===== src/rtl/tiny_host_bridge_if.sv =====
// tiny_host_bridge_if
// Host-side access channel of the bridge: a request/ready handshake for
// single-word RAM reads and writes, plus the read-return strobe and data.
//   req, w, addr, wdata : request, write flag, word address, write data (host -> bridge)
//   ready               : request accepted this cycle when req && ready (bridge -> host)
//   rvalid, rdata       : read data strobe and data, one cycle after an accepted read
interface tiny_host_bridge_if #(
  parameter int DW = 198,
  parameter int AW = 7
) ();
  logic          req;
  logic          w;
  logic [AW-1:0] addr;
  logic [DW-1:0] wdata;
  logic          ready;
  logic          rvalid;
  logic [DW-1:0] rdata;

  modport master (output req, w, addr, wdata, input ready, rvalid, rdata);
  modport slave  (input req, w, addr, wdata, output ready, rvalid, rdata);
endinterface


===== src/rtl/tiny_host_bridge.sv =====
// tiny_host_bridge
// Shares RAM port A between a host and a compute engine. While idle (or
// finished) the host owns the port; a start request resets the engine for one
// cycle, then hands the port to the engine until it reports completion or an
// optional cycle limit expires.
//
// state  | meaning
// IDLE   | host owns port A, engine held in reset
// LAUNCH | one-cycle engine reset pulse, clears status, loads timeout counter
// RUN    | engine owns port A, counter running
// FINISH | host owns port A, done/err hold the outcome of the last run
//
// Ports:
//   clk, reset            : clock, synchronous active-high reset
//   host                  : host access channel (slave side)
//   start, timeout        : run launch, run cycle limit (0 = unlimited)
//   busy, done, err       : run status
//   core_reset, core_addr, core_done : engine reset, engine address, engine completion
//   ram_addr, ram_w, ram_wdata, ram_rdata : RAM port A (1-cycle synchronous read)
module tiny_host_bridge #(
  parameter int DW = 198,
  parameter int AW = 7,
  parameter int TW = 20
) (
  input  logic          clk,
  input  logic          reset,
  tiny_host_bridge_if.slave host,
  input  logic          start,
  input  logic [TW-1:0] timeout,
  output logic          busy,
  output logic          done,
  output logic          err,
  output logic          core_reset,
  input  logic [AW-1:0] core_addr,
  input  logic          core_done,
  output logic [AW-1:0] ram_addr,
  output logic          ram_w,
  output logic [DW-1:0] ram_wdata,
  input  logic [DW-1:0] ram_rdata
);

  typedef enum logic [1:0] {IDLE, LAUNCH, RUN, FINISH} state_t;

  state_t        state_q, state_d;
  logic [TW-1:0] cnt_q;
  logic          rvalid_q;
  logic          host_side;
  logic          expire;

  // A zero count never decrements, so a run launched with timeout=0 can only
  // end on core_done.
  assign expire = (cnt_q == TW'(1));

  always_comb begin
    state_d    = state_q;
    host_side  = 1'b0;
    busy       = 1'b0;
    core_reset = 1'b0;
    case (state_q)
      IDLE: begin
        host_side  = 1'b1;
        core_reset = 1'b1;
        if (start) state_d = LAUNCH;
      end
      FINISH: begin
        host_side = 1'b1;
        if (start) state_d = LAUNCH;
      end
      LAUNCH: begin
        busy       = 1'b1;
        core_reset = 1'b1;
        state_d    = RUN;
      end
      RUN: begin
        busy = 1'b1;
        if (core_done || expire) state_d = FINISH;
      end
      default: state_d = IDLE;
    endcase
  end

  assign ram_addr     = host_side ? host.addr : core_addr;
  assign ram_w        = host_side && host.req && host.w;
  assign ram_wdata    = host.wdata;
  assign host.ready   = host_side;
  assign host.rvalid  = rvalid_q;
  assign host.rdata   = ram_rdata;

  always_ff @(posedge clk) begin
    if (reset) begin
      state_q  <= IDLE;
      cnt_q    <= '0;
      done     <= 1'b0;
      err      <= 1'b0;
      rvalid_q <= 1'b0;
    end else begin
      state_q  <= state_d;
      // A read accepted in the cycle that also starts a run still returns
      // its data during LAUNCH, since this tracks acceptance only.
      rvalid_q <= host_side && host.req && !host.w;

      if (state_q == LAUNCH)
        cnt_q <= timeout;
      else if (state_q == RUN && cnt_q != '0)
        cnt_q <= cnt_q - TW'(1);

      // Status is cleared on entry to LAUNCH so it reads 0 throughout the run.
      if (host_side && start) begin
        done <= 1'b0;
        err  <= 1'b0;
      end else if (state_q == RUN && (core_done || expire)) begin
        done <= 1'b1;
        err  <= !core_done;   // completion in the expiry cycle counts as success
      end
    end
  end

endmodule

===== src/flat_wrapper.sv =====
// flat-port wrapper written by rule: the top's interface ports become plain ports
module tiny_host_bridge_flat 
#(
  parameter int DW = 198,
  parameter int AW = 7,
  parameter int TW = 20
)
  (clk, reset, start, timeout, busy, done, err, core_reset, core_addr, core_done, ram_addr, ram_w, ram_wdata, ram_rdata, host_req, host_w, host_addr, host_wdata, host_ready, host_rvalid, host_rdata);
  tiny_host_bridge_if #(.DW(DW), .AW(AW)) host_i ();
  input  logic clk;
  input  logic reset;
  input  logic start;
  input  logic [TW-1:0] timeout;
  output logic busy;
  output logic done;
  output logic err;
  output logic core_reset;
  input  logic [AW-1:0] core_addr;
  input  logic core_done;
  output logic [AW-1:0] ram_addr;
  output logic ram_w;
  output logic [DW-1:0] ram_wdata;
  input  logic [DW-1:0] ram_rdata;
  input wire logic [$bits(host_i.req)-1:0] host_req;
  input wire logic [$bits(host_i.w)-1:0] host_w;
  input wire logic [$bits(host_i.addr)-1:0] host_addr;
  input wire logic [$bits(host_i.wdata)-1:0] host_wdata;
  output wire logic [$bits(host_i.ready)-1:0] host_ready;
  output wire logic [$bits(host_i.rvalid)-1:0] host_rvalid;
  output wire logic [$bits(host_i.rdata)-1:0] host_rdata;
  assign host_i.req = host_req;
  assign host_i.w = host_w;
  assign host_i.addr = host_addr;
  assign host_i.wdata = host_wdata;
  assign host_ready = host_i.ready;
  assign host_rvalid = host_i.rvalid;
  assign host_rdata = host_i.rdata;
  tiny_host_bridge #(.DW(DW), .AW(AW), .TW(TW)) u_core (.clk(clk), .reset(reset), .host(host_i), .start(start), .timeout(timeout), .busy(busy), .done(done), .err(err), .core_reset(core_reset), .core_addr(core_addr), .core_done(core_done), .ram_addr(ram_addr), .ram_w(ram_w), .ram_wdata(ram_wdata), .ram_rdata(ram_rdata));
endmodule

===== config.mk =====
export PLATFORM = ihp-sg13g2
export DESIGN_NAME = tiny_host_bridge_flat
export DESIGN_NICKNAME = d
export VERILOG_FILES = /design/src/rtl/tiny_host_bridge_if.sv /design/src/rtl/tiny_host_bridge.sv /design/src/flat_wrapper.sv
export SDC_FILE = /design/constraint.sdc
export NUM_CORES = 1
export LEC_CHECK = 0
export ABC_AREA = 1
export BUFFER_PORTS_ARGS = -buffer_cell sg13g2_buf_2
export CAP_MARGIN = 20
export CORE_AREA = 18 18 271 274
export CTS_CLUSTER_DIAMETER = 80
export DETAILED_ROUTE_END_ITERATION = 12
export DIE_AREA = 0 0 289 292
export HOLD_SLACK_MARGIN = 0.05
export PLACE_DENSITY = 0.41
export SYNTH_ARGS = -nofsm -noshare
export SYNTH_HDL_FRONTEND = slang
export SYNTH_SLANG_ARGS = --single-unit

===== constraint.sdc =====
create_clock -name clk -period 1.3 [get_ports clk]
set_input_delay 0.065 -clock clk [delete_from_list [all_inputs] [get_ports clk]]
set_output_delay 0.065 -clock clk [all_outputs]
set_load 0.02 [all_outputs]

===== ihp-sg13g2_excerpts/config.mk =====
# Excerpt of ihp-sg13g2/config.mk
# The design's config.mk overrides what is set with ?=.
export DONT_USE_CELLS += \
sg13g2_lgcp_1 \
sg13g2_sighold \
sg13g2_slgcp_1 \
sg13g2_dfrbp_2
export MIN_ROUTING_LAYER    ?= Metal2
export MAX_ROUTING_LAYER    ?= Metal5

===== ihp-sg13g2_excerpts/tech.lef =====
# Excerpt of ihp-sg13g2/lef/sg13g2_tech.lef
LAYER Metal1
  TYPE ROUTING ;
  DIRECTION HORIZONTAL ;
  PITCH 0.42 ;
  WIDTH 0.16 ;
END Metal1
LAYER Metal2
  TYPE ROUTING ;
  DIRECTION VERTICAL ;
  PITCH 0.48 ;
  WIDTH 0.20 ;
END Metal2
LAYER Metal3
  TYPE ROUTING ;
  DIRECTION HORIZONTAL ;
  PITCH 0.42 ;
  WIDTH 0.20 ;
END Metal3
LAYER Metal4
  TYPE ROUTING ;
  DIRECTION VERTICAL ;
  PITCH 0.48 ;
  WIDTH 0.20 ;
END Metal4
LAYER Metal5
  TYPE ROUTING ;
  DIRECTION HORIZONTAL ;
  PITCH 0.42 ;
  WIDTH 0.20 ;
END Metal5
# Excerpt of ihp-sg13g2/lef/sg13g2_stdcell.lef
SITE CoreSite
  CLASS CORE ;
  SIZE 0.48 BY 3.78 ;
END CoreSite

===== ihp-sg13g2_excerpts/setRC.tcl =====
# Excerpt of ihp-sg13g2/setRC.tcl
# kohm/um and pF/um, for estimates until the routed wires are extracted.
set_layer_rc -layer Metal2 -resistance 2.53519E-03 -capacitance 1.69121E-04
set_layer_rc -layer Metal3 -resistance 1.54329E-03 -capacitance 1.82832E-04
set_layer_rc -layer Metal4 -resistance 6.31424E-04 -capacitance 1.66454E-04
set_layer_rc -layer Metal5 -resistance 6.84051E-04 -capacitance 8.57431E-05
set_wire_rc -signal -resistance 2.07259E-03 -capacitance 1.73072E-04
set_wire_rc -clock -resistance 2.48603E-03 -capacitance 1.44812E-04

===== ihp-sg13g2_excerpts/cells.lib =====
/* An excerpt, not the whole library; the values are those that the flow read. Cells: for some kinds
   of gate, the type with the most total area after synthesis of the first run. It also covers part
   of the worst setup path after synthesis of the first run. Some of that path's arcs have their
   delay table, in full. Further tables are examples, with their first few index points only.
   Everything else is left out. */
/* ihp-sg13g2/lib/sg13g2_stdcell_typ_1p20V_25C.lib */
library (sg13g2_stdcell_typ_1p20V_25C) {
  delay_model : table_lookup;
  capacitive_load_unit (1,pf);
  leakage_power_unit : "1pW";
  time_unit : "1ns";
  voltage_unit : "1V";
  input_threshold_pct_fall : 50;
  input_threshold_pct_rise : 50;
  nom_temperature : 25;
  nom_voltage : 1.2;
  output_threshold_pct_fall : 50;
  output_threshold_pct_rise : 50;
  slew_lower_threshold_pct_fall : 20;
  slew_lower_threshold_pct_rise : 20;
  slew_upper_threshold_pct_fall : 80;
  slew_upper_threshold_pct_rise : 80;
  operating_conditions (sg13g2_stdcell_typ_1p20V_25C) {
    process : 1;
    temperature : 25;
    voltage : 1.2;
  }
  power_lut_template (POWER_7x7ds1) {
    variable_1 : input_transition_time;
    variable_2 : total_output_net_capacitance;
  }
  lu_table_template (TIMING_DELAY_7x7ds1) {
    variable_1 : input_net_transition;
    variable_2 : total_output_net_capacitance;
  }
  cell (sg13g2_a21oi_1) {
    area : 9.072;
    cell_leakage_power : 114.477;
    pin (Y) {
      direction : "output";
      function : "!((A1*A2)+B1)";
      max_capacitance : 0.3;
    }
    pin (A1) {
      direction : "input";
      capacitance : 0.00301392;
      rise_capacitance : 0.00298592;
      fall_capacitance : 0.00304192;
    }
    pin (A2) {
      direction : "input";
      capacitance : 0.00304949;
      rise_capacitance : 0.00309582;
      fall_capacitance : 0.00300316;
    }
    pin (B1) {
      direction : "input";
      capacitance : 0.00287829;
      rise_capacitance : 0.0029488;
      fall_capacitance : 0.00280779;
    }
  }
  cell (sg13g2_buf_1) {
    area : 7.2576;
    cell_leakage_power : 110.317;
    pin (X) {
      direction : "output";
      function : "A";
      max_capacitance : 0.3;
      internal_power () {
        related_pin : "A";
        rise_power (POWER_7x7ds1) {
          index_1 ("0.0186, 0.0966, 0.174");
          index_2 ("0.001, 0.0234, 0.039");
          values ( \
            "0.00571442, 0.00612442, 0.00611389", \
            "0.00544305, 0.00577911, 0.00585591", \
            "0.00548104, 0.00572757, 0.00573619" \
          );
        }
      }
    }
    pin (A) {
      direction : "input";
      capacitance : 0.00226339;
      rise_capacitance : 0.00229273;
      fall_capacitance : 0.00223405;
    }
  }
  cell (sg13g2_buf_16) {
    area : 45.36;
    pin (X) {
      direction : "output";
      function : "A";
      max_capacitance : 4.8;
      timing () {
        related_pin : "A";
        timing_sense : positive_unate;
        timing_type : combinational;
        cell_fall (TIMING_DELAY_7x7ds1) {
          index_1 ("0.0186, 0.0966, 0.174, 0.3294, 0.6408, 1.263, 2.5074");
          index_2 ("0.001, 0.3744, 0.624, 1.0368, 1.728, 2.88, 4.8");
          values ( \
            "0.0631229, 0.12956, 0.165312, 0.223308, 0.320019, 0.480939, 0.749005", \
            "0.100157, 0.167888, 0.203552, 0.261638, 0.358405, 0.519348, 0.78702", \
            "0.124746, 0.194519, 0.230303, 0.288416, 0.385101, 0.546034, 0.813954", \
            "0.160312, 0.234926, 0.270804, 0.328902, 0.425571, 0.586231, 0.854067", \
            "0.208986, 0.292811, 0.329244, 0.386726, 0.482565, 0.643289, 0.910704", \
            "0.26891, 0.367907, 0.406347, 0.464199, 0.560185, 0.719694, 0.985989", \
            "0.346639, 0.465055, 0.50836, 0.569306, 0.66554, 0.826143, 1.0922" \
          );
        }
      }
    }
    pin (A) {
      direction : "input";
      capacitance : 0.0170499;
      rise_capacitance : 0.0173358;
      fall_capacitance : 0.016764;
    }
  }
  cell (sg13g2_dfrbpq_1) {
    area : 48.9888;
    cell_leakage_power : 510.516;
    pin (Q) {
      direction : "output";
      function : "IQ";
      max_capacitance : 0.3;
    }
    pin (CLK) {
      direction : "input";
      capacitance : 0.00276968;
      rise_capacitance : 0.00296935;
      fall_capacitance : 0.00253673;
    }
    pin (D) {
      direction : "input";
      capacitance : 0.00141962;
      rise_capacitance : 0.00140953;
      fall_capacitance : 0.00142972;
    }
    pin (RESET_B) {
      direction : "input";
      capacitance : 0.00508666;
      rise_capacitance : 0.00509659;
      fall_capacitance : 0.00507838;
    }
    ff (IQ,IQN) {
      clear : "RESET_B'";
      clocked_on : "CLK";
      next_state : "D";
    }
  }
  cell (sg13g2_nand2_1) {
    area : 7.2576;
    cell_leakage_power : 81.2456;
    pin (Y) {
      direction : "output";
      function : "!(A*B)";
      max_capacitance : 0.3;
    }
    pin (A) {
      direction : "input";
      capacitance : 0.00288593;
      rise_capacitance : 0.00292764;
      fall_capacitance : 0.00284422;
    }
    pin (B) {
      direction : "input";
      capacitance : 0.00297812;
      rise_capacitance : 0.00309603;
      fall_capacitance : 0.0028602;
    }
  }
  cell (sg13g2_nor2_2) {
    area : 10.8864;
    pin (Y) {
      direction : "output";
      function : "!(A+B)";
      max_capacitance : 0.3;
      timing () {
        related_pin : "A";
        timing_sense : negative_unate;
        timing_type : combinational;
        cell_rise (TIMING_DELAY_7x7ds1) {
          index_1 ("0.0186, 0.0966, 0.174, 0.3294, 0.6408, 1.263, 2.5074");
          index_2 ("0.001, 0.0234, 0.039, 0.0648, 0.108, 0.18, 0.3");
          values ( \
            "0.0393946, 0.106203, 0.15156, 0.226241, 0.351065, 0.55913, 0.905332", \
            "0.0627281, 0.136898, 0.183051, 0.258155, 0.383367, 0.591488, 0.938075", \
            "0.0745904, 0.16073, 0.209575, 0.286174, 0.411712, 0.620061, 0.966714", \
            "0.0886413, 0.198483, 0.254663, 0.338018, 0.468399, 0.678387, 1.02547", \
            "0.103554, 0.253653, 0.325128, 0.424193, 0.570256, 0.792368, 1.14477", \
            "0.12346, 0.326083, 0.422011, 0.551189, 0.728166, 0.984079, 1.36435", \
            "0.151259, 0.4223, 0.551574, 0.725507, 0.961217, 1.27751, 1.72753" \
          );
        }
      }
    }
    pin (A) {
      direction : "input";
      capacitance : 0.00580332;
      rise_capacitance : 0.0057576;
      fall_capacitance : 0.00584904;
    }
    pin (B) {
      direction : "input";
      capacitance : 0.00560432;
      rise_capacitance : 0.00575112;
      fall_capacitance : 0.00545751;
    }
  }
  cell (sg13g2_o21ai_1) {
    area : 9.072;
    cell_leakage_power : 126.64;
    pin (Y) {
      direction : "output";
      function : "!((A1+A2)*B1)";
      max_capacitance : 0.3;
    }
    pin (A1) {
      direction : "input";
      capacitance : 0.00337155;
      rise_capacitance : 0.00346418;
      fall_capacitance : 0.00327892;
    }
    pin (A2) {
      direction : "input";
      capacitance : 0.0033406;
      rise_capacitance : 0.00352754;
      fall_capacitance : 0.00315366;
    }
    pin (B1) {
      direction : "input";
      capacitance : 0.00320963;
      rise_capacitance : 0.00329962;
      fall_capacitance : 0.00311964;
    }
  }
}

---- The excerpt's cells in the synthesized netlist of the first run ----
instances and area
  cell type                      number  area (sq um)
  buf_1                          402     2,917.6
  dfrbpq_1                       25      1,224.7
  a21oi_1                        30      272.2
  nand2_1                        33      239.5
  o21ai_1                        26      235.9
  buf_16                         1       45.4
  nor2_2                         2       21.8
  types not in the excerpt (17)  102     961.6
  all cells                      621     5,918.5

---- Worst setup path after synthesis of the first run, arc by arc ----
OpenSTA, ideal clock, no wires.
start of the path
  kind .................................... register to register
  clock arrival at the launching flip-flop .. 0.0000 ns
arc by arc
  cell type  timing arc  edge in and out  input slew (ns)  fanout  load (pF)  arc delay (ns)
  dfrbpq_1   CLK to Q    rise to fall     0.0000           5       0.0173     0.1852
  nor2_2     A to Y      fall to rise     0.0612           3       0.0110     0.0836
  nand3_1    A to Y      rise to fall     0.0677           3       0.0114     0.1263
  nor2b_2    A to Y      fall to rise     0.1215           7       0.0210     0.1240
  nand3_1    B to Y      rise to fall     0.1167           2       0.0084     0.1322
  nor2b_2    A to Y      fall to rise     0.1058           1       0.0058     0.0688
  nor2b_2    A to Y      rise to fall     0.0578           1       0.0084     0.0410
  buf_8      A to X      fall to fall     0.0327           8       0.0425     0.0844
  buf_16     A to X      fall to fall     0.0318           10      0.0308     0.0747
  o21ai_1    B1 to Y     fall to rise     0.0222           1       0.0023     0.0318
  nor2b_1    B_N to Y    rise to rise     0.0614           1       0.0014     0.0927
end of the path
  arrival ................................. 1.0446 ns
  data required time ...................... 1.1786 ns
  path slack .............................. 0.1340 ns

==> results_dict.tcl, run 1 <==
set metrics [dict create \
    synth_compound_gate_area_share_pct 8.77 \
    flow.area_growth_from_synthesis_pct -30.9 \
    fp-row-count 67 \
    insertedDiodeCount 0 \
    layout.core_utilization_pct 6.40 \
    critical_path_arrival_ps 1250 \
    nFillCells 4971 \
    run_status "completed" \
    grt_pass1_wl_um 38000 \
    grt_max_degree 9 \
    fin_crit_ps 1230 \
    power_uw 4290 \
    design.final.nets 771 \
    layoutNonFillerInstCount 336 \
    cts_made_buffers 5 \
    synthesis.area_um2 5920 \
    worst_pin_slew_ps 230 \
    first_pass_iters 4 \
    yosys-mux-area-fraction_pct 2.15 \
    rsz0062_at_grt "true" \
    first_iter_violations 111 \
    drv_fanout 0 \
    numClockSinks 25 \
    place.detailed.instances 319 \
    post_route_cells_drive_above_1_share_pct 27.1 \
    power_per_cell_area_nw_per_um2 1050 \
    hold_fails_final_rpt 0 \
    syn_inst 621 \
    r2r_end "u_core.cnt_q[19]$_SDFFE_PP0P_" \
    yosys_warnings 1 \
    top_layer_used "Metal5" \
    holdCritPathClass "input pin to register" \
    wire_length_after_detailed_routing_um 32500 \
    power_share_of_the_clock_group_pct 11.8 \
    post_synth_main_area_contributors "buf_1 (49%), dfrbpq_1 (21%), a21oi_1 (4.6%), nand2_1 (4.0%), o21ai_1 (4.0%)" \
    seq_power_share_pct 36.1 \
    core_area_um2 63900 \
    cts-root-buf "buf_8" \
    post-route-period-util_pct 94.4 \
    die_x_um 289 \
    effective_utilization_at_floorplan_pct 9.26 \
    endpoint_kind "register" \
    place.gp.congestion 0.738 \
    r2r_setup_slk_ps 70 \
    power.switching_uw 1610 \
    path_clk_slew_ps 30 \
    ys_dominant_reg_cell "dfrbpq_1" \
    synth_xor_area_share_pct 0.736 \
    worstPathMaxFanout 8 \
    synth_top_cell_area_share_pct 49.3 \
    clock_path_buffers 2 \
    static-leakage-power_uw 3.74 \
    max-slew-margin-rel_pct 90.8 \
    yosysTopAreaCell "buf_1" \
    tritoncts "built" \
    overall_die_height_um 292 \
    detailroute.via_count 2419 \
    critPathLaunch "u_core.cnt_q[1]$_SDFFE_PP0P_" \
    wl_metal2_um 15200 \
    comb_power_share_pct 52.1 \
    routed-wl-metal3_um 13800 \
    required_ps 1320 \
    die_area_um2 84400 \
    avgSynthCellArea_um2 9.53 \
    port-buffer-count 53 \
    timing.setup.critical_path_class "register to register" \
    synth_comb_area_leader "buffers and inverters" \
    sw_frac_of_total_pct 37.4 \
    clock_skews_ps 2.45 \
    tap-cell-count 0 \
    htree_num_levels 2 \
    drt_drc_violations_left 0 \
    grt_usage_pct 4.75 \
    slew_violations 0 \
    viasPerCell 7.20 \
    clock.fmax_ghz 0.815 \
    reg2reg_depth 10 \
    first_global_vias 2608 \
    synth-seq-cells 25 \
    final_antenna_net_count 0 \
    num_io_pins 846 \
    drv_cap 0 \
    dr_wl_metal4_um 3270 \
    post-dp-hpwl_um 29100 \
    yosysUniqueCellTypes 24 \
    p_int_uw 2680 \
    final_setup_violation_count 0 \
    grt_overflow 0 \
    capture_point_of_the_critical_path "u_core.cnt_q[19]$_SDFFE_PP0P_" \
    synth_simple_gate_area_share_pct 15.2 \
    clk_latency_ps 150 \
    power.ir.vdd_worst_mv 11.9 \
    ys_seq_area_share_pct 20.7 \
    grt_antenna_before_repair 0 \
    routed_length_per_instance_um 96.6 \
    multi_input_gate_area_um2 1650 \
    rr_startpoint "u_core.cnt_q[1]$_SDFFE_PP0P_" \
    timing.critical_path.from_type "register" \
    regArea_um2 1230 \
]
## worst min-delay path by stage
stage / cells after the start / start / slack, ps / to
floorplan: 1 / reset / 120 / u_core.host.rvalid$_SDFF_PP0_
CTS: 3 / host_req / 80 / u_core.host.rvalid$_SDFF_PP0_
finish: 3 / host_req / 90 / u_core.host.rvalid$_SDFF_PP0_
detailed placement: 0 / ram_rdata[109] / 130 / host_rdata[109]
global route: 3 / host_req / 80 / u_core.host.rvalid$_SDFF_PP0_
global placement: 0 / ram_rdata[109] / 130 / host_rdata[109]
## critical path, stage by stage, from the launching register on
cell,delay [ps]
dfrbpq_2,190
nor2_2,80
nand3_1,130
nor2b_2,120
nand3_1,130
nor2b_2,70
nor2b_2,100
buf_2,120
nand3_1,40
nand2_1,50
a21oi_1,60
## registers in the layout, indices dropped and copies added (netlist names)
register	count
u_core.cnt_q	20
u_core.done	1
u_core.err	1
u_core.host.rvalid	1
u_core.state_q	2
## per-layer routing
metal	global-route usage, %	up-vias
Metal5	0.0967	-
Metal4	2.26	8
Metal3	7.16	181
Metal2	10.1	1269
Metal1	-	961
## logic make-up after synthesis
family	count (synthesis)
compound gates	57
xor+xnor	3
buf+inv	421
flops	25
mux	7
other cells	1
simple gates	107
## synthesized netlist by cell type (all sizes together), types with 3 or more instances
library cell / number
a21oi: 30
buf: 405
dfrbpq: 25
inv: 16
mux2: 7
nand2: 34
nand2b: 11
nand3: 8
nor2: 25
nor2b: 16
nor3: 10
o21ai: 26
xnor2: 3
## area by class of cell
| type | instances | area share [%] |
|---|---|---|
| multi-input combinational | 174 | 40.3 |
| clock inverter | 3 | 0.399 |
| inverter | 16 | 2.31 |
| timing repair buffer | 88 | 19.7 |
| sequential | 25 | 30.0 |
| clock buffer | 5 | 2.88 |
| tie | 25 | 4.44 |
## power groups by stage
| stage | Sequential (uW) | Clock, uW | Combinational, uW |
|---|---|---|---|
| 2_1_floorplan | 1540 | 0 | 2130 |
| 3_5_place_dp | 1560 | 0 | 2020 |
| 6_report | 1550 | 507 | 2230 |
| 5_1_grt | 1570 | 553 | 2490 |
| 4_1_cts | 1550 | 527 | 2060 |
| 3_3_place_gp | 1560 | 0 | 2040 |
## placed cells by master, fill, tap and decap left out, types with 2 or more instances in the layout
cell      netlist  layout
a21oi_2         0       2
nand3_1         8       8
nand2_2         1       6
nor2_1         23      22
buf_2           0      56
nor2_2          2       3
buf_8           2       7
tiehi           1      25
nor3_2          1       3
buf_1         402      26
inv_1          16      15
inv_2           0       4
xnor2_1         3       3
nor3_1          9       7
nor2b_1        12      12
buf_4           0       3
nand2b_1       11      11
a21oi_1        30      28
o21ai_1        26      26
mux2_1          7       6
dfrbpq_1       25      24
nand2_1        33      28
nor2b_2         4       4
## what timing repair did
action | CTS | global route
endpoints found under the setup margin | 6 | 22
gates cloned | 0 | 0
pin swaps | 0 | 7
hold buffers | 1 | 0
endpoints found under the hold margin | 1 | 0
setup buffers | 0 | 8
gates resized for setup | 4 | 20
## per-stage QoR
step / hold WS (ps) / area, um2 / worst slack, ps / TNS, ps
6_report: 89.5 / 4090 / 73.1 / 0
5_1_grt: 78.2 / 4090 / -19.5 / -45.2
4_1_cts: 78.4 / 3960 / 12.8 / 0
3_5_place_dp: 130 / 3780 / 2.54 / 0
3_3_place_gp: 130 / 3780 / -24.9 / -24.9
2_1_floorplan: 123 / 6090 / 134 / 0
No activity file was read; power rests on OpenSTA's default activity.
==> run 2: changes to the inputs <==
--- a/config.mk
+++ b/config.mk
@@ -5,13 +5,13 @@
 export SDC_FILE = /design/constraint.sdc
 export NUM_CORES = 1
 export LEC_CHECK = 0
-export ABC_AREA = 1
+export ABC_AREA = 0
 export BUFFER_PORTS_ARGS = -buffer_cell sg13g2_buf_2
 export CAP_MARGIN = 20
-export CORE_AREA = 18 18 271 274
+export CORE_AREA = 18 18 269 272
 export CTS_CLUSTER_DIAMETER = 80
 export DETAILED_ROUTE_END_ITERATION = 12
-export DIE_AREA = 0 0 289 292
+export DIE_AREA = 0 0 287 290
 export HOLD_SLACK_MARGIN = 0.05
 export PLACE_DENSITY = 0.41
 export SYNTH_ARGS = -nofsm -noshare
==> run 2 against run 1 <==
  * Critical endpoint is now u_core.err$_SDFFE_PP0P_
  * Global-route usage shrank 0.93 points
  * Largest power group is now registers
  * Sequential cell count is the same
  * Sequential power shrank 24%
  * Worst hold slack lost 15 ps
  * Worst setup slack lost 20 ps
  * Wire length shrank 21%
  * Via count grew 1.1%
  * First-iteration DRC count grew 14%
  * Cell area grew 0.44%
  * Die area shrank 1.4%
==> results_dict.tcl, run 2 <==
set metrics [dict create \
    grt_usage_pct 3.82 \
    tritoncts "built" \
    post-dp-hpwl_um 22300 \
    grt_max_degree 9 \
    die_area_um2 83200 \
    first_pass_iters 4 \
    library_cell_with_the_highest_instance_count_after_synthesis "buf_1" \
    numClockSinks 25 \
    die_x_um 287 \
    final_antenna_net_count 0 \
    overall_die_height_um 290 \
    routed_length_per_instance_um 78.5 \
    groute.layer.metal3.usage_pct 6.32 \
    grt_overflow 0 \
    static-leakage-power_uw 3.64 \
    clock.fmax_ghz 0.802 \
    critical_path.cell_chain "or4_2 -> nor4_2 -> nand3b_1 -> or2_1 -> a221oi_1" \
    grt_antenna_before_repair 0 \
    final_setup_violation_count 0 \
    post_synth_main_area_contributors "buf_1 (50%), dfrbpq_1 (21%), a21oi_1 (3.4%), o21ai_1 (3.4%), mux2_1 (2.8%)" \
    rr_startpoint "u_core.cnt_q[8]$_SDFFE_PP0P_" \
    rsz0062_at_grt "true" \
    power.ir.vdd_worst_mv 1.80 \
    clk_latency_ps 140 \
    post_dp_cell_area_um2 3870 \
    place.detailed.instances 312 \
    capture_point_of_the_critical_path "u_core.err$_SDFFE_PP0P_" \
    avgSynthCellArea_um2 9.76 \
    timing.setup.critical_path_class "register to register" \
    fin_crit_ps 1250 \
    power_per_cell_area_nw_per_um2 573 \
    crit_path_max_incr_delay_ps 270 \
    num_io_pins 846 \
    drv_cap 0 \
    worst_hold_path.num_cells 3 \
    reg2reg_depth 5 \
    metal2_track_utilization_from_global_routing_pct 6.52 \
    critPathBufInv 0 \
    layout.core_utilization_pct 6.57 \
    core_area_um2 62500 \
    critPathLaunch "u_core.cnt_q[8]$_SDFFE_PP0P_" \
    ys_seq_area_share_pct 21.1 \
    synth_top_cell_area_share_pct 50.4 \
    fp-row-count 66 \
    worstPathMaxFanout 3 \
    place.gp.congestion 0.641 \
    cts_made_buffers 5 \
    r2r_setup_slk_ps 50 \
    hold_fails_final_rpt 0 \
    post_route_cells_drive_above_1_share_pct 24.3 \
    critical-path-slowest-cell "or4_2" \
    synth-seq-cells 25 \
    drv_fanout 0 \
    r2r_end "u_core.err$_SDFFE_PP0P_" \
    layout_commonest_cell "buf_2" \
    gr-max-usage-layer "Metal2" \
    port-buffer-count 53 \
    post-route-period-util_pct 95.9 \
    run_status "completed" \
    effective_utilization_at_floorplan_pct 9.31 \
    use_metal4_pct 2.33 \
    cp_num_cells 5 \
    cpLargestDelayFamily "simple AND/OR/NAND/NOR gates" \
    holdCritPathClass "input pin to register" \
    drt_drc_violations_left 0 \
    htree_num_levels 2 \
    endpoint_kind "register" \
    critical_path_arrival_ps 1250 \
    first_iter_violations 127 \
    max-slew-margin-rel_pct 89.9 \
    worst_pin_slew_ps 253 \
    timing.critical_path.from_type "register" \
    yosys_warnings 1 \
    clock_path_buffers 2 \
    mostFrequentLayoutCells "buf_2 (60), buf_1 (39), dfrbpq_1 (25), tiehi (25)" \
    first_global_vias 2670 \
    layoutNonFillerInstCount 325 \
    setup_tns_ps 0 \
    yosysTopAreaCell "buf_1" \
    viasPerCell 7.53 \
    tap-cell-count 0 \
    largest_reg_flops 20 \
    clock_skews_ps 1.90 \
    synthesis.area_um2 5820 \
    required_ps 1310 \
    path_clk_slew_ps 30 \
    syn_inst 596 \
    place_ws_ps 34.9 \
    grt_pass1_wl_um 31700 \
    yosysUniqueCellTypes 31 \
    design.final.nets 760 \
    slew_violations 0 \
    cts-root-buf "buf_8" \
    wire_length_after_detailed_routing_um 25500 \
    final_design_area_no_fill_um2 4110 \
    largest-register "u_core.cnt_q" \
    largestRegisters "u_core.cnt_q: 20 flops, u_core.state_q: 2 flops" \
    ys_dominant_reg_cell "dfrbpq_1" \
    detailroute.via_count 2446 \
    timing.final.ws_setup_ps 53.4 \
    insertedDiodeCount 0 \
    flow.area_growth_from_synthesis_pct -29.4 \
    synth.top_cells.by_count "buf_1 (404), dfrbpq_1 (25), a21oi_1 (22), o21ai_1 (22), nand2_1 (21)" \
]
-- run 2: changes by cell type in the layout (fill, tap and decap cells not counted), sizes merged, moves of 8 or more --
| cell | previous run | this run |
|---|---|---|
| a21oi | 30 | 22 |
| buf | 92 | 107 |
| nand2 | 34 | 21 |
| nor2 | 25 | 14 |
| nor4 | 1 | 9 |
| nor2b | 16 | 3 |
-- run 2: layout make-up --
cell class                 instances  area [um2]
tie                               25         181
timing repair buffer             103         896
inverter                          10        54.4
multi-input combinational        154        1620
sequential                        25        1220
clock inverter                     3        16.3
fill                            4844       58400
clock buffer                       5         118
-- run 2: report_power, final --
group	internal, uW	total [uW]	switching (uW)
clock network	291	502	207
logic	301	669	369
registers	1150	1180	29.7
-- run 2: worst min-delay path, cell delays in order --
cell     delay, ps
buf_2           60
nand2_1         30
nor3_1          30
-- run 2: repair_timing --
| item | CTS | global route |
|---|---|---|
| gates resized for setup | 0 | 10 |
| hold endpoints to repair | 1 | 0 |
| setup endpoints to repair | 0 | 20 |
| setup buffers | 0 | 4 |
| hold buffers | 1 | 0 |
-- run 2: kinds of logic (layout without fill, tap and decap cells) --
group,after synthesis,after routing,synth area share [%]
mux,9,9,2.81
xor+xnor,5,5,1.25
simple gates,86,86,13.8
compound gates,54,54,9.11
flops,25,25,21.1
buf+inv,416,121,51.8
other cells,1,25,0.125
-- run 2: metrics by stage --
stage               power [uW]  hold WS, ps
global placement          1840          130
finish                    2350         74.2
floorplan                 2190          123
detailed placement        1830          130
CTS                       2340         64.6
global route              2490         68.8
-- run 2: worst min-delay path by stage --
stage	slack, ps	to	startpoint
final	70	u_core.host.rvalid$_SDFF_PP0_	host_req
after global routing	70	u_core.host.rvalid$_SDFF_PP0_	host_req
after CTS	60	u_core.host.rvalid$_SDFF_PP0_	host_req
after detailed placement	130	host_rdata[112]	ram_rdata[112]
after global placement	130	host_rdata[112]	ram_rdata[112]
after floorplan	120	u_core.host.rvalid$_SDFF_PP0_	reset
-- run 2: metal layers --
layer / wire length (um) / share of wire (%)
Metal4: 3020 / 12
Metal2: 10300 / 40
Metal5: 511 / 2.0
Metal3: 11700 / 46
==> run 3: changes to the inputs <==
--- a/config.mk
+++ b/config.mk
@@ -5,15 +5,15 @@
 export SDC_FILE = /design/constraint.sdc
 export NUM_CORES = 1
 export LEC_CHECK = 0
-export ABC_AREA = 0
+export ABC_AREA = 1
 export BUFFER_PORTS_ARGS = -buffer_cell sg13g2_buf_2
 export CAP_MARGIN = 20
-export CORE_AREA = 18 18 269 272
+export CORE_AREA = 20 20 266 269
 export CTS_CLUSTER_DIAMETER = 80
 export DETAILED_ROUTE_END_ITERATION = 12
-export DIE_AREA = 0 0 287 290
+export DIE_AREA = 0 0 286 289
 export HOLD_SLACK_MARGIN = 0.05
-export PLACE_DENSITY = 0.41
+export PLACE_DENSITY = 0.43
 export SYNTH_ARGS = -nofsm -noshare
 export SYNTH_HDL_FRONTEND = slang
 export SYNTH_SLANG_ARGS = --single-unit
==> run 3 against run 2 <==
  * Sequential cell count is the same
  * Non-clock buffer count shrank 19
  * Wire length grew 46%
  * Sequential power grew 31%
  * Count of clock-buffer cells in the layout is the same
  * Worst hold slack gained 45 ps
  * Core utilization is essentially flat
  * Critical path depth grew 3
  * Critical path type is now register to output pin
  * Largest cell class unchanged
==> results_dict.tcl, run 3 (synthesis gave the netlist of run 1 again) <==
set metrics [dict create \
    rsz0062_at_grt "false" \
    largest_reg_flops 20 \
    place.gp.congestion 0.637 \
    effective_utilization_at_floorplan_pct 9.80 \
    detailroute.via_count 2473 \
    r2r_setup_slk_ps 130 \
    hp-start "timeout[19]" \
    num_io_pins 846 \
    core_area_um2 60400 \
    holdCritPathClass "input pin to register" \
    overall_die_height_um 289 \
    flow.area_growth_from_synthesis_pct -32.5 \
    power.ir.vdd_worst_mv 6.63 \
    clock.fmax_ghz 0.840 \
    first_global_vias 2604 \
    post-dp-hpwl_um 34100 \
    viasPerCell 7.45 \
    critical_path_arrival_ps 1130 \
    grt_max_degree 9 \
    drv_cap 0 \
    die_area_um2 82700 \
    hold_fails_final_rpt 0 \
    setup_tns_ps 0 \
    routed_length_per_instance_um 112 \
    reg2reg_depth 10 \
    htree_num_levels 2 \
    critPathLaunch "u_core.state_q[0]$_SDFFE_PP0P_" \
    clk_latency_ps 150 \
    grt_antenna_before_repair 0 \
    final_antenna_net_count 0 \
    drt_drc_violations_left 0 \
    grt_usage_pct 5.48 \
    first_iter_violations 155 \
    insertedDiodeCount 0 \
    largest-register "u_core.cnt_q" \
    max-slew-margin-rel_pct 91.9 \
    mostFrequentLayoutCells "buf_2 (55), nand2_1 (31), a21oi_1 (30)" \
    fp-row-count 65 \
    rr_startpoint "u_core.cnt_q[4]$_SDFFE_PP0P_" \
    endpoint_kind "output pin" \
    timing.hold.ws_ps 119 \
    static-leakage-power_uw 3.52 \
    final_design_area_no_fill_um2 3990 \
    largestRegisters "u_core.cnt_q: 20 flops, u_core.state_q: 2 flops" \
    design.final.nets 767 \
    post_dp_cell_area_um2 3760 \
    tap-cell-count 0 \
    first_pass_iters 4 \
    worstPathMaxFanout 8 \
    power_per_cell_area_nw_per_um2 1050 \
    fin_crit_ps 1190 \
    grt_pass1_wl_um 42200 \
    wire_length_after_detailed_routing_um 37100 \
    cts-root-buf "buf_8" \
    cts_made_buffers 5 \
    numClockSinks 25 \
    path_clk_slew_ps 30 \
    timing.setup.critical_path_class "register to output pin" \
    port-buffer-count 53 \
    clock_skews_ps 1.92 \
    slew_violations 0 \
    drv_fanout 0 \
    tritoncts "built" \
    timing.critical_path.from_type "register" \
    post-route-period-util_pct 91.6 \
    run_status "completed" \
    power_uw 4190 \
    worstHoldEndpoint "u_core.cnt_q[19]$_SDFFE_PP0P_" \
    worst_hold_path.num_cells 3 \
    worst_pin_slew_ps 204 \
    grt_overflow 0 \
    post_route_cells_drive_above_1_share_pct 22.9 \
    final_setup_violation_count 0 \
    required_ps 1240 \
    layout_commonest_cell "buf_2" \
    r2r_end "u_core.cnt_q[11]$_SDFFE_PP0P_" \
    die_x_um 286 \
    clock_path_buffers 2 \
]
-- run 3: cell count changes in the layout (fill, tap and decap cells not counted), sizes merged, moves of 7 or more --
cell and change:
nand2 +13, nor2b +13, nand2b +7, buf -19, a21oi +8, nor4 -8, nor2 +11
-- run 3: how the worst max path moves through the flow --
stage	slack, ps	to
floorplan	130	u_core.cnt_q[17]$_SDFFE_PP0P_
global placement	50	u_core.state_q[0]$_SDFFE_PP0P_
detailed placement	60	u_core.state_q[0]$_SDFFE_PP0P_
CTS	30	ram_addr[4]
global route	1	u_core.cnt_q[12]$_SDFFE_PP0P_
finish	110	ram_addr[4]
-- run 3: layout make-up --
type	instances	area, um2
multi-input combinational	174	1610
timing repair buffer	84	749
fill	4679	56400
clock buffer	5	118
clock inverter	3	16.3
sequential	25	1230
inverter	16	87.1
tie	25	181
-- run 3: worst max-delay path, stage by stage, from the launching register on --
cell      delay, ps
dfrbpq_1        180
inv_1            40
nand2_1          50
inv_1            40
nor2_1           70
buf_1           130
buf_8           120
mux2_1          210
buf_2           130
-- run 3: through the flow --
stage               util, %  setup slack [ps]  cells
CTS                    6.49              30.6    327
floorplan                 -               134    645
detailed placement     6.23              57.3    318
finish                 6.61               109    332
global route           6.61              1.21    332
global placement       6.23              50.4    318
-- run 3: what timing repair did --
action / in CTS / in global routing
setup buffers: 0 / 5
endpoints found under the setup margin: 1 / 19
pin swaps: 0 / 2
hold endpoints to repair: 1 / 0
hold buffers: 1 / 0
gates resized for setup: 1 / 7
-- run 3: routing by layer --
layer   up-vias  wire length [um]  track usage (%)
Metal5        -                25          0.00418
Metal4       10              3420             2.46
Metal3      203             17400             9.00
Metal2     1306             16300             10.8
Metal1      954                 -                -
-- run 3: power by group --
group,internal [uW],switching (uW)
clock,292,220
combinational,890,1230
sequential,1420,127
